File: src/rtl/mips_mem_pkg.sv
// Shared definitions for the MIPS memory access sequencer: FSM state
// encoding, alignment mask, wait-counter width and an alignment helper.
package mips_mem_pkg;

  typedef enum logic [1:0] {
    IDLE    = 2'd0,
    RD_WAIT = 2'd1,
    WR_WAIT = 2'd2,
    RESP    = 2'd3
  } mem_state_t;

  // Low address bits that must be zero for a word access.
  localparam logic [1:0] WORD_ALIGN_MASK = 2'b11;

  // Width of the shared wait counter (latencies 1..15 load 0..14).
  localparam int LAT_W = 4;

  // True when a byte address is not on a 32-bit word boundary.
  function automatic logic is_misaligned(input logic [31:0] addr);
    return ((addr[1:0] & WORD_ALIGN_MASK) != 2'b00);
  endfunction

endpackage

File: src/rtl/latency_counter.sv
// Down-counter shared by the read and write wait states. It is loaded with
// (latency - 1) when a request is accepted, counts down while the FSM waits,
// and reports zero on the cycle the access completes.
module latency_counter
  import mips_mem_pkg::*;
#(
  parameter int W = LAT_W
) (
  input  logic         Clk,
  input  logic         Reset_signal,
  input  logic         load,
  input  logic [W-1:0] load_val,
  input  logic         dec,
  output logic         zero
);

  logic [W-1:0] cnt_r;

  // Count register: reset, load on accept, otherwise saturating decrement.
  always_ff @(posedge Clk) begin
    if (Reset_signal) begin
      cnt_r <= {W{1'b0}};
    end else if (load) begin
      cnt_r <= load_val;
    end else if (dec && (cnt_r != {W{1'b0}})) begin
      cnt_r <= cnt_r - {{(W-1){1'b0}}, 1'b1};
    end else begin
      cnt_r <= cnt_r;
    end
  end

  assign zero = (cnt_r == {W{1'b0}});

endmodule

File: src/rtl/mem_access_ctrl.sv
// Multicycle memory access sequencer. Accepts one read or write request at a
// time from the control FSM, drives the unified memory port for a fixed
// latency and returns a single-cycle response pulse. Misaligned addresses are
// answered with an error response without touching memory.
module mem_access_ctrl
  import mips_mem_pkg::*;
#(
  parameter int READ_LATENCY  = 2,
  parameter int WRITE_LATENCY = 1
) (
  input  logic        Clk,
  input  logic        Reset_signal,
  input  logic        req_valid,
  input  logic        req_wr,
  input  logic [31:0] req_addr,
  input  logic [31:0] req_wdata,
  output logic        req_ready,
  output logic        resp_valid,
  output logic        resp_err,
  output logic [31:0] resp_rdata,
  output logic        busy,
  output logic [31:0] mem_addr,
  output logic [31:0] mem_wdata,
  output logic        mem_wr,
  input  logic [31:0] mem_rdata
);

  // Counter load values: the access completes on the edge where the
  // counter reads zero, so a latency of N loads N-1.
  localparam logic [LAT_W-1:0] RD_LOAD = LAT_W'(READ_LATENCY - 1);
  localparam logic [LAT_W-1:0] WR_LOAD = LAT_W'(WRITE_LATENCY - 1);

  mem_state_t       state_r;
  logic             misaligned_s;
  logic             accept_s;
  logic             cnt_load_s;
  logic [LAT_W-1:0] cnt_load_val_s;
  logic             cnt_dec_s;
  logic             cnt_zero_s;

  assign misaligned_s = is_misaligned(req_addr);
  assign accept_s     = (state_r == IDLE) && req_valid;

  // Counter control: load on an aligned accept, count down while waiting.
  always_comb begin
    cnt_load_s     = 1'b0;
    cnt_load_val_s = RD_LOAD;
    cnt_dec_s      = 1'b0;
    if (accept_s && !misaligned_s) begin
      cnt_load_s = 1'b1;
      if (req_wr) begin
        cnt_load_val_s = WR_LOAD;
      end else begin
        cnt_load_val_s = RD_LOAD;
      end
    end else begin
      cnt_load_s = 1'b0;
    end
    if ((state_r == RD_WAIT) || (state_r == WR_WAIT)) begin
      cnt_dec_s = 1'b1;
    end else begin
      cnt_dec_s = 1'b0;
    end
  end

  latency_counter #(
    .W(LAT_W)
  ) u_latency_counter (
    .Clk          (Clk),
    .Reset_signal (Reset_signal),
    .load         (cnt_load_s),
    .load_val     (cnt_load_val_s),
    .dec          (cnt_dec_s),
    .zero         (cnt_zero_s)
  );

  // Sequencer FSM together with the registered memory and response fields.
  always_ff @(posedge Clk) begin
    if (Reset_signal) begin
      state_r    <= IDLE;
      mem_addr   <= 32'h0000_0000;
      mem_wdata  <= 32'h0000_0000;
      resp_rdata <= 32'h0000_0000;
      resp_err   <= 1'b0;
    end else begin
      case (state_r)
        IDLE: begin
          if (req_valid) begin
            if (misaligned_s) begin
              // Answer with an error; memory port registers stay untouched.
              resp_err <= 1'b1;
              state_r  <= RESP;
            end else if (req_wr) begin
              mem_addr  <= req_addr;
              mem_wdata <= req_wdata;
              state_r   <= WR_WAIT;
            end else begin
              mem_addr <= req_addr;
              state_r  <= RD_WAIT;
            end
          end else begin
            state_r <= IDLE;
          end
        end
        RD_WAIT: begin
          if (cnt_zero_s) begin
            resp_rdata <= mem_rdata;
            resp_err   <= 1'b0;
            state_r    <= RESP;
          end else begin
            state_r <= RD_WAIT;
          end
        end
        WR_WAIT: begin
          if (cnt_zero_s) begin
            resp_err <= 1'b0;
            state_r  <= RESP;
          end else begin
            state_r <= WR_WAIT;
          end
        end
        RESP: begin
          state_r <= IDLE;
        end
        default: begin
          state_r <= IDLE;
        end
      endcase
    end
  end

  // Handshake and strobe outputs are pure decodes of the state register.
  assign req_ready  = (state_r == IDLE);
  assign busy       = (state_r != IDLE);
  assign resp_valid = (state_r == RESP);
  assign mem_wr     = (state_r == WR_WAIT);

endmodule

File: config.mk
export PLATFORM = asap7
export DESIGN_NAME = mem_access_ctrl
export DESIGN_NICKNAME = d
export VERILOG_FILES = /design/src/rtl/mips_mem_pkg.sv /design/src/rtl/latency_counter.sv /design/src/rtl/mem_access_ctrl.sv
export SDC_FILE = /design/constraint.sdc
export NUM_CORES = 1
export LEC_CHECK = 0
export BUFFER_PORTS_ARGS = -buffer_cell BUFx3_ASAP7_75t_R
export CORE_MARGIN = 1
export CORE_UTILIZATION = 55
export CORNER = BC
export DETAILED_ROUTE_END_ITERATION = 8
export PLACE_DENSITY = 0.95
export SLEW_MARGIN = 20
export SYNTH_ARGS = -nofsm -noshare
export SYNTH_HDL_FRONTEND = slang
export SYNTH_SLANG_ARGS = --single-unit
export TNS_END_PERCENT = 20
File: constraint.sdc
# times in ps, capacitances in fF
create_clock -name Clk -period 360 [get_ports Clk]
set_clock_uncertainty 20 [all_clocks]
set_input_delay 90 -clock Clk [delete_from_list [all_inputs] [get_ports Clk]]
set_output_delay 90 -clock Clk [all_outputs]
set_load 1 [all_outputs]
==> results of run 1 <==
-- power by group through the flow --
stage	sequential [W]	combinational [W]	clock, W
2_1_floorplan	0.000558	0.000256	0
3_3_place_gp	0.000566	0.000342	0
3_5_place_dp	0.000567	0.000346	0
4_1_cts	0.000550	0.000348	0.000234
5_1_grt	0.000552	0.000364	0.000245
6_report	0.000550	0.000348	0.000232
-- path summary, 6_finish.rpt --
check / startpoint / to / slack, ps / cells past startpoint
hold / removal: mem_addr[1] / mem_addr[1] / 17 / 1
hold reg to reg: mem_addr[1] / mem_addr[1] / 17 / 1
setup reg to reg: state_r[0] / mem_addr[29] / 87 / 3
setup / recovery: state_r[1] / resp_valid / 63 / 3
-- cells by family after synthesis --
family          Yosys count  synth area share
compound gates          139             0.269
simple gates             86             0.124
xor+xnor                  2           0.00451
flops                   103             0.422
buf+inv                 221             0.180
-- per-stage QoR --
stage | hold slack (ps) | power [W] | setup WS [ps] | instance area (um2)
6_report | 17.1 | 0.00113 | 62.5 | 87.9
3_3_place_gp | 17.3 | 0.000908 | 77.4 | 86.4
4_1_cts | 17.5 | 0.00113 | 58.3 | 87.9
5_1_grt | 19.5 | 0.00116 | 54.1 | 87.9
3_5_place_dp | 17.2 | 0.000913 | 73.8 | 86.4
2_1_floorplan | 15.9 | 0.000814 | 143 | 71.2
-- per-layer routing --
metal  wire length [um]  up-vias
M1                    -     2149
M6                    0        0
M2                  530     2733
M3                  734      418
M5                  141        2
M4                  187      148
M7                    0        -
-- area by class of cell --
type / count / area, um2
Inverter: 170 / 7.44
Timing Repair Buffer: 207 / 18.2
Sequential cell: 103 / 30.0
Tap cell: 82 / 2.39
Clock buffer: 14 / 1.53
Multi-Input combinational cell: 227 / 28.3
Fill cell: 602 / 37.6
-- sequential cells by signal, summed over array words and instances, names as in the netlist --
name,cells
mem_wdata,32
state_r,2
u_latency_counter.cnt_r,4
mem_addr,32
resp_rdata,32
resp_err,1
-- cells in the final DEF (no fill, tap or decap) --
master	n
BUFx12	1
BUFx6f	1
DFFHQNx1	103
AOI21x1	3
NAND2x1	1
BUFx2	2
NOR2x1	4
BUFx4	9
OA21x2	3
AND4x1	65
AND3x2	1
NAND3x1	1
OR3x1	2
OR2x2	1
OA31x2	2
AOI211x1	65
OA211x2	31
XOR2x2	1
AND3x1	2
BUFx3	206
AO21x1	34
AND3x4	1
XNOR2x2	1
AND2x2	3
BUFx4f	2
OR4x1	3
AO32x1	1
NAND2x2	2
INVx1	170
==> impl_results.md, run 1 <==
* Status: complete, no violations
* Largest net degree at the start of global routing at 70
* Antenna fix cells at 0
* Post-Syn Area at a little over 70 um2
* CTS H-tree depth at 3
* CTS tree: built
* Area leader, netlist: DFFHQNx1
* Congestion Overflow GR at 0
* Final period util at 0.826
* Sw Ratio at 0.302
* Clock power share at 0.205
* Sw power at 0.000341 W
* Iteration-0 DRC Markers at 121
* Arrival time at the worst endpoint at 187 ps
* GR M4 Demand/Resource at 0.0446
* Part of the power in registers at 0.487
* Mean routed wirelength per cell at between 1.5 and 2 um
* Die extent in y at around 13 um
* Synth cell count leaders: 170 x INVx1, 103 x DFFHQNx1, 65 x AND4x1, 65 x AOI211x1, 34 x AO21x1
* CTS root buf: BUFx4
* Critical path type: flip-flop to output port
* Sequential share of the synthesized area at 0.422
* Clock transition at path regs at about 20 ps
* Peak supply drop at 0.00464 V
* TritonCTS Buffers at 9
* Synthesized instance count at roughly 550
* Top_reg_cell synth: DFFHQNx1
* Clock sink count at 103
* Routed Antenna Nets at 0
* First-pass GRT wire length at between 2 and 3 mm
* Area contributors post-synth: DFFHQNx1 42%, AOI211x1 16%, INVx1 10%
* Power density cells at roughly 13000 nW/um2
* Ys async rst share at 0
* CP required at between 200 and 300 ps
* Mapped Avg Cell Area at between 0.1 and 0.15 um2
* Yosys reg bits at 103
* CP most frequent cell: BUFx3
* Drt drc at 0
* Row count at 41
* Crit path max-delay family: flip-flops
* Worst path slowest cell: DFFHQNx1
* Worst skew pair latency at about 48 ps
* Slew HR at 0.376
* Top achievable clock speed at 3360 MHz
* Worst hold path type: flip-flop to flip-flop
* Internal power at ~0.00079 W
* Minimum clock period at 297 ps
* Fraction of layout cells with a size suffix above 1 at 0.370
* Worst Setup Start Kind: flip-flop
* CORE AREA at around 130 um2
* Nets@finish at 818
* Synth unique cells at 28
* RSZ-0062 raised after global routing: no
* Endpoints failing setup at 0
* Final WL at 1.59 mm
* M2 GRT Util at 0.223
* Non-Filler Instances at 803
* Comb power frac at 0.308
* Lkg Pwr at 51.5 nW
* I/O pin cnt at 201
* Die area at 179 um2
* Post-cts sizing count at 0
* Cell Chain, Critical Path: BUFx3 -> NOR2x1 -> BUFx3
* Via density at ~6.8
* Post-Route Setup TNS at 0 ps
* GP Congestion at 0.559
* YS warnings at 1
* Placed Cells at 789
* Most common cell in the netlist: INVx1
* Area grow syn2layout at 23.5%
* Max Cap Viol at 0
* Die width at 13.4 um
* Initial Utilization at 0.567
* Clock Tree Buf Depth at 2
* Mapped Nets at ~650
* Bufs and invs on worst path at 2
* Hpwl dp at 1.18 mm
* Worst-margin pin slew at between 150 and 200 ps
* Top Usage Layer GRT: M2
* CP endpoint kind: output port
* Critical path peak fanout at 35
* Grt M3 use at 0.203
* Setup bufs post-CTS at 0
* Vias at ~5500
* IO Port Bufs at 200
* Drt first pass iters at 4
* Vias in the first global route at between 5000 and 6000
* Synth top area share at 0.422
* Endpoints failing hold at 0
* Post-CTS Hold Buffers at 0
* Total track usage at 0.108
* Fin util at 0.700
* Max Transition Viols Final at 0
* Crit path largest cell delay at around 59 ps
Power figures use the tool's default switching activity.
==> run 2: changes to the inputs <==
--- a/config.mk
+++ b/config.mk
@@ -7,10 +7,10 @@
 export LEC_CHECK = 0
 export BUFFER_PORTS_ARGS = -buffer_cell BUFx3_ASAP7_75t_R
 export CORE_MARGIN = 1
-export CORE_UTILIZATION = 55
+export CORE_UTILIZATION = 46
 export CORNER = BC
 export DETAILED_ROUTE_END_ITERATION = 8
-export PLACE_DENSITY = 0.95
+export PLACE_DENSITY = 0.89
 export SLEW_MARGIN = 20
 export SYNTH_ARGS = -nofsm -noshare
 export SYNTH_HDL_FRONTEND = slang
==> constraint.sdc (replaced) <==
# times in ps, capacitances in fF
create_clock -name Clk -period 268 [get_ports Clk]
set_clock_uncertainty 20 [all_clocks]
set_input_delay 67 -clock Clk [delete_from_list [all_inputs] [get_ports Clk]]
set_output_delay 67 -clock Clk [all_outputs]
set_load 1 [all_outputs]
==> run 2 against run 1 <==
  * Combinational power grew 36%
  * Global-route usage shrank 1.7 points
  * Critical path depth is the same
  * Sequential cell count is the same
  * First-iteration DRC count grew 60%
  * Largest cell class unchanged
==> impl_results.md, run 2 (synthesis results as in run 1) <==
* Critical path peak fanout at 9
* Hpwl dp at 1.15 mm
* Fillcell total at about 750
* Die width at between 10 and 15 um
* Status: complete, no violations
* CTS root buf: BUFx4
* Post-Route Setup TNS at 0 ps
* Max Cap Viol at 0
* Endpoints failing hold at 0
* Lkg Pwr at between 50 and 60 nW
* Area of the multi-input gates at 28.3 um2
* Fraction of layout cells with a size suffix above 1 at 0.379
* Final Instance Area at 89.6 um2
* Total track usage at 0.0908
* Post-cts sizing count at 0
* Clock sink count at about 100
* Top achievable clock speed at about 4000 MHz
* Mean routed wirelength per cell at roughly 1.9 um
* Row count at 45
* Final WL at 1.57 mm
* Bufs and invs on worst path at 2
* Final period util at 0.954
* Congestion Overflow GR at 0
* Endpoints failing setup at 0
* CTS H-tree depth at 3
* First-pass GRT wire length at 2.48 mm
* CP required at 181 ps
* Placed Cells at around 810
* CORE AREA at approximately 150 um2
* Post-CTS Hold Buffers at 0
* Leading cell type in the layout, fill and taps excluded: BUFx3
* Antenna fix cells at 0
* Non-Filler Instances at a little over 800
* CP endpoint kind: output port
* Via density at between 6 and 7
* IO Port Bufs at 200
* Largest net degree at the start of global routing at 40
* Routed Antenna Nets at 0
* TritonCTS Buffers at 9
* Iteration-0 DRC Markers at between 150 and 200
* Initial Utilization at 0.474
* CTS tree: built
* Area grow syn2layout at 26.0%
* Worst skew pair latency at approximately 49 ps
* Regs by FF count: mem_addr (32), mem_wdata (32), resp_rdata (32)
* Die extent in y at between 10 and 15 um
* Slew HR at 0.584
* Cell Chain, Critical Path: INVx1 -> AND2x2 -> BUFx3
* Peak supply drop at approximately 0.0053 V
* Overall power at between 0.0015 and 0.002 W
* GP Congestion at approximately 0.56
* Register area at approximately 30 um2
* Fin util at 0.597
* Setup bufs post-CTS at 0
* Worst path slowest cell: DFFHQNx1
* Clock Tree Buf Depth at 2
* Most frequent cells in the layout: 212 x BUFx3, 170 x INVx1, 103 x DFFHQNx1, 65 x AND4x1, 65 x AOI211x1
* Nets@finish at roughly 830
* Clock transition at path regs at about 23 ps
* Worst-margin pin slew at between 100 and 150 ps
* Die area at 208 um2
* Crit path largest cell delay at 66 ps
* Max Transition Viols Final at 0
* I/O pin cnt at 201
* Arrival time at the worst endpoint at 169 ps
* Worst Setup Start Kind: flip-flop
* Critical path type: flip-flop to output port
* Worst hold path type: input pin to flip-flop
* Drt first pass iters at 3
* Power density cells at about 18000 nW/um2
* Drt drc at 0
* Placed Area at around 90 um2
* Crit path max-delay family: flip-flops
* RSZ-0062 raised after global routing: no
* Vias in the first global route at roughly 5000
* Vias at 5469
* Minimum clock period at ~260 ps
[run 2: changes by cell type in the layout (fill, tap and decap cells not counted), sizes merged]
cell,before,now
BUF,221,229
INV,170,172
[run 2: power by group]
group          total [W]  leakage [nW]  internal (W)  switching, W
clock network   0.000402          1.90      0.000203      0.000199
registers       0.000736          16.9      0.000689     0.0000465
logic           0.000475          34.3      0.000242      0.000233
[run 2: final timing paths]
check | start | to | slack [ps] | depth (start not counted)
min | req_addr[17] | mem_addr[17] | 15 | 2
min reg2reg | mem_addr[1] | mem_addr[1] | 17 | 1
max reg2reg | state_r[1] | resp_rdata[24] | 44 | 4
max | state_r[1] | mem_wr | 12 | 3
[run 2: area by class of cell]
cell class                      count  share of cell area
Sequential cell                   103               0.335
Multi-Input combinational cell    227               0.316
Clock buffer                       14              0.0229
Tap cell                           90              0.0293
Inverter                          170              0.0830
Clock inverter                      2             0.00195
Timing Repair Buffer              215               0.212
[run 2: per-stage QoR]
| step | hold WS [ps] | worst slack [ps] |
|---|---|---|
| after global routing | 10.1 | 1.16 |
| after global placement | 17.1 | 40.4 |
| after detailed placement | 17.5 | 39.5 |
| final | 14.5 | 12.3 |
| after floorplan | 15.9 | 73.5 |
| after CTS | 12.9 | 9.22 |
[run 2: per-layer routing]
metal	track usage	wire [um]	vias to the layer above
M6	0	0	2
M1	-	-	2167
M2	0.198	576	2788
M3	0.163	686	376
M4	0.0381	178	134
M5	0.0509	127	2
M7	0	0	-
==> run 3: changes to the inputs <==
--- a/config.mk
+++ b/config.mk
@@ -10,9 +10,11 @@
 export CORE_UTILIZATION = 46
 export CORNER = BC
 export DETAILED_ROUTE_END_ITERATION = 8
-export PLACE_DENSITY = 0.89
+export PLACE_DENSITY = 0.9
 export SLEW_MARGIN = 20
 export SYNTH_ARGS = -nofsm -noshare
 export SYNTH_HDL_FRONTEND = slang
+export SYNTH_HIERARCHICAL = 1
+export SYNTH_MINIMUM_KEEP_SIZE = 0
 export SYNTH_SLANG_ARGS = --single-unit
 export TNS_END_PERCENT = 20
==> run 3 against run 2 <==
  * Sequential cell count unchanged
  * First-iteration DRC count down 8.3%
  * Clock-buffer cell count unchanged
  * Die area is 5.5% lower
  * Synthesized area shrank 6.3%
  * Synthesized cell count decreased by 5.3%
  * Via count is essentially flat
  * Critical endpoint is now req_ready
  * Wire length fell by 0.19%
  * Total power grew 3.4%
==> impl_results.md, run 3 <==
* Hpwl dp at between 1 and 1.5 mm
* Post-Syn Area at roughly 67 um2
* YS warnings at 33
* Sw Ratio at 0.295
* RSZ-0062 raised after global routing: no
* Critical path peak fanout at 10
* Slew HR at 0.711
* Vias at roughly 5500
* Drt first pass iters at 4
* Internal power at roughly 0.0012 W
* Minimum clock period at approximately 250 ps
* Sequential share of the synthesized area at 0.450
* Final period util at 0.915
* I/O pin cnt at between 200 and 250
* Endpoints failing setup at 0
* Final WL at approximately 1.6 mm
* Vias in the first global route at ~5300
* Regs by FF count: mem_addr (32), mem_wdata (32), resp_rdata (32)
* Max Cap Viol at 0
* Worst-margin pin slew at 92.5 ps
* Top achievable clock speed at between 4000 and 5000 MHz
* Worst path slowest cell: DFFHQNx1
* Status: complete, no violations
* Setup bufs post-CTS at 0
* Via density at between 6 and 7
* IO Port Bufs at 200
* Die area at a little under 200 um2
* DR WL M4 at approximately 180 um
* Final Instance Area at 85.8 um2
* M2 WL at 523 um
* Worst skew pair latency at just under 50 ps
* Largest net degree at the start of global routing at 45
* Part of the power in registers at 0.447
* Endpoints failing hold at 0
* Mean routed wirelength per cell at around 2.0 um
* Post-CTS Hold Buffers at 0
* Crit path largest cell delay at ~65 ps
* Max Transition Viols Final at 0
* Post-cts sizing count at 0
* Top_reg_cell synth: DFFHQNx1
* Ys async rst share at 0
* CTS tree: built
* Bufs and invs on worst path at 2
* Congestion Overflow GR at 0
* Most frequent cells in the layout: 209 x BUFx3, 104 x INVx1, 103 x DFFHQNx1, 63 x OA211x2, 37 x NOR2x1
* Synthesized instance count at 522
* Routed Antenna Nets at 0
* Leading cell type in the layout, fill and taps excluded: BUFx3
* GP Congestion at 0.562
* Mapped Avg Cell Area at between 0.1 and 0.15 um2
* Arrival time at the worst endpoint at approximately 160 ps
* CP required at about 180 ps
* Area contributors post-synth: DFFHQNx1 45%, OA211x2 11%, INVx1 6.8%
* Worst hold path type: flip-flop to flip-flop
* CORE AREA at around 140 um2
* Power density cells at a little under 20000 nW/um2
* Drt drc at 0
* Antenna fix cells at 0
* CTS root buf: BUFx4
* Worst Setup Start Kind: flip-flop
* Synth unique cells at 30
* First-pass GRT wire length at between 2 and 2.5 mm
* Die extent in y at 14.0 um
* Iteration-0 DRC Markers at roughly 180
* Clock sink count at ~100
* Fin util at 0.603
* Sw power at a little under 0.0005 W
* Critical path type: flip-flop to output port
* Synth cell count leaders: 104 x INVx1, 103 x DFFHQNx1, 63 x OA211x2
* Clock Tree Buf Depth at 2
* CP endpoint kind: output port
* Lkg Pwr at 57.5 nW
* Row count at 44
* Place WS at around 42 ps
* Cell Chain, Critical Path: NAND2x1 -> INVx1 -> BUFx3
* Placed Area at about 84 um2
* Clock transition at path regs at approximately 21 ps
* Clock power share at 0.220
* Nets@finish at 798
* TritonCTS Buffers at 9
* DR WL M3 at 742 um
* Fraction of layout cells with a size suffix above 1 at 0.480
* CTS H-tree depth at 3
* Crit path max-delay family: flip-flops
* Area grow syn2layout at 28.7%
* Post-Route Setup TNS at 0 ps
* Die width at approximately 14 um
* Synth top area share at 0.450
* Peak supply drop at around 0.0056 V
* Area leader, netlist: DFFHQNx1
* Most common cell in the netlist: INVx1
* Comb power frac at 0.333
* Yosys reg bits at between 100 and 150
* Setup WS post-layout at between 20 and 25 ps
* Initial Utilization at 0.468
* Total track usage at 0.0958
run 3: changes by cell type after synthesis, sizes merged, moves of 2 or more:
cell    delta
AND5      +32
OA21       +2
AOI211    -65
NOR2      +33
INV       -64
OA211     +32
OR3       +29
AND3       +4
AND4      -64
OR4       +29
run 3: worst paths after layout:
| kind | slack, ps | cells past startpoint | to | startpoint |
|---|---|---|---|---|
| max | 23 | 3 | req_ready | state_r[0] |
| min | 17 | 1 | mem_addr[0] | mem_addr[0] |
| max reg2reg | 50 | 5 | u_latency_counter/cnt_r[2] | state_r[0] |
| min reg2reg | 17 | 1 | mem_addr[0] | mem_addr[0] |
run 3: power by group through the flow:
stage                     Clock (W)  Sequential [W]  Combinational [W]
after CTS                  0.000371        0.000747           0.000556
final                      0.000367        0.000747           0.000556
after floorplan                   0        0.000760           0.000394
after global placement            0        0.000770           0.000546
after global routing       0.000387        0.000751           0.000577
after detailed placement          0        0.000772           0.000554
run 3: metrics by stage:
step | hold WS, ps | cells | total power (W)
after floorplan | 15.8 | 524 | 0.00115
after global placement | 17.0 | 775 | 0.00132
after detailed placement | 17.4 | 775 | 0.00133
after CTS | 17.7 | 790 | 0.00167
after global routing | 16.2 | 790 | 0.00171
final | 17.5 | 790 | 0.00167
run 3: cell type report:
| class | instances | area (um2) |
|---|---|---|
| fill | 711 | 56.6 |
| sequential | 103 | 30.0 |
| multi-input combinational | 262 | 27.6 |
| timing repair buffer | 213 | 18.9 |
| inverter | 106 | 4.67 |
| tap | 88 | 2.57 |
| clock buffer | 14 | 1.90 |
| tie | 3 | 0.131 |
| clock inverter | 1 | 0.0729 |
run 3: routing by layer:
metal | up-vias | GRT usage | share of wire
M6 | 0 | 0 | 0
M1 | 2140 | - | -
M5 | 0 | 0.0499 | 0.078
M7 | - | 0 | 0
M2 | 2752 | 0.192 | 0.33
M3 | 438 | 0.186 | 0.47
M4 | 135 | 0.0429 | 0.11
run 3: logic make-up after synthesis:
logic type / count (synthesis) / share of synthesized area
other: 1 / 0.000656
AO/OA/AOI/OAI: 110 / 0.186
flip-flops: 103 / 0.450
buffers and inverters: 156 / 0.135
XOR/XNOR: 1 / 0.00241
AND/OR/NAND/NOR: 151 / 0.225
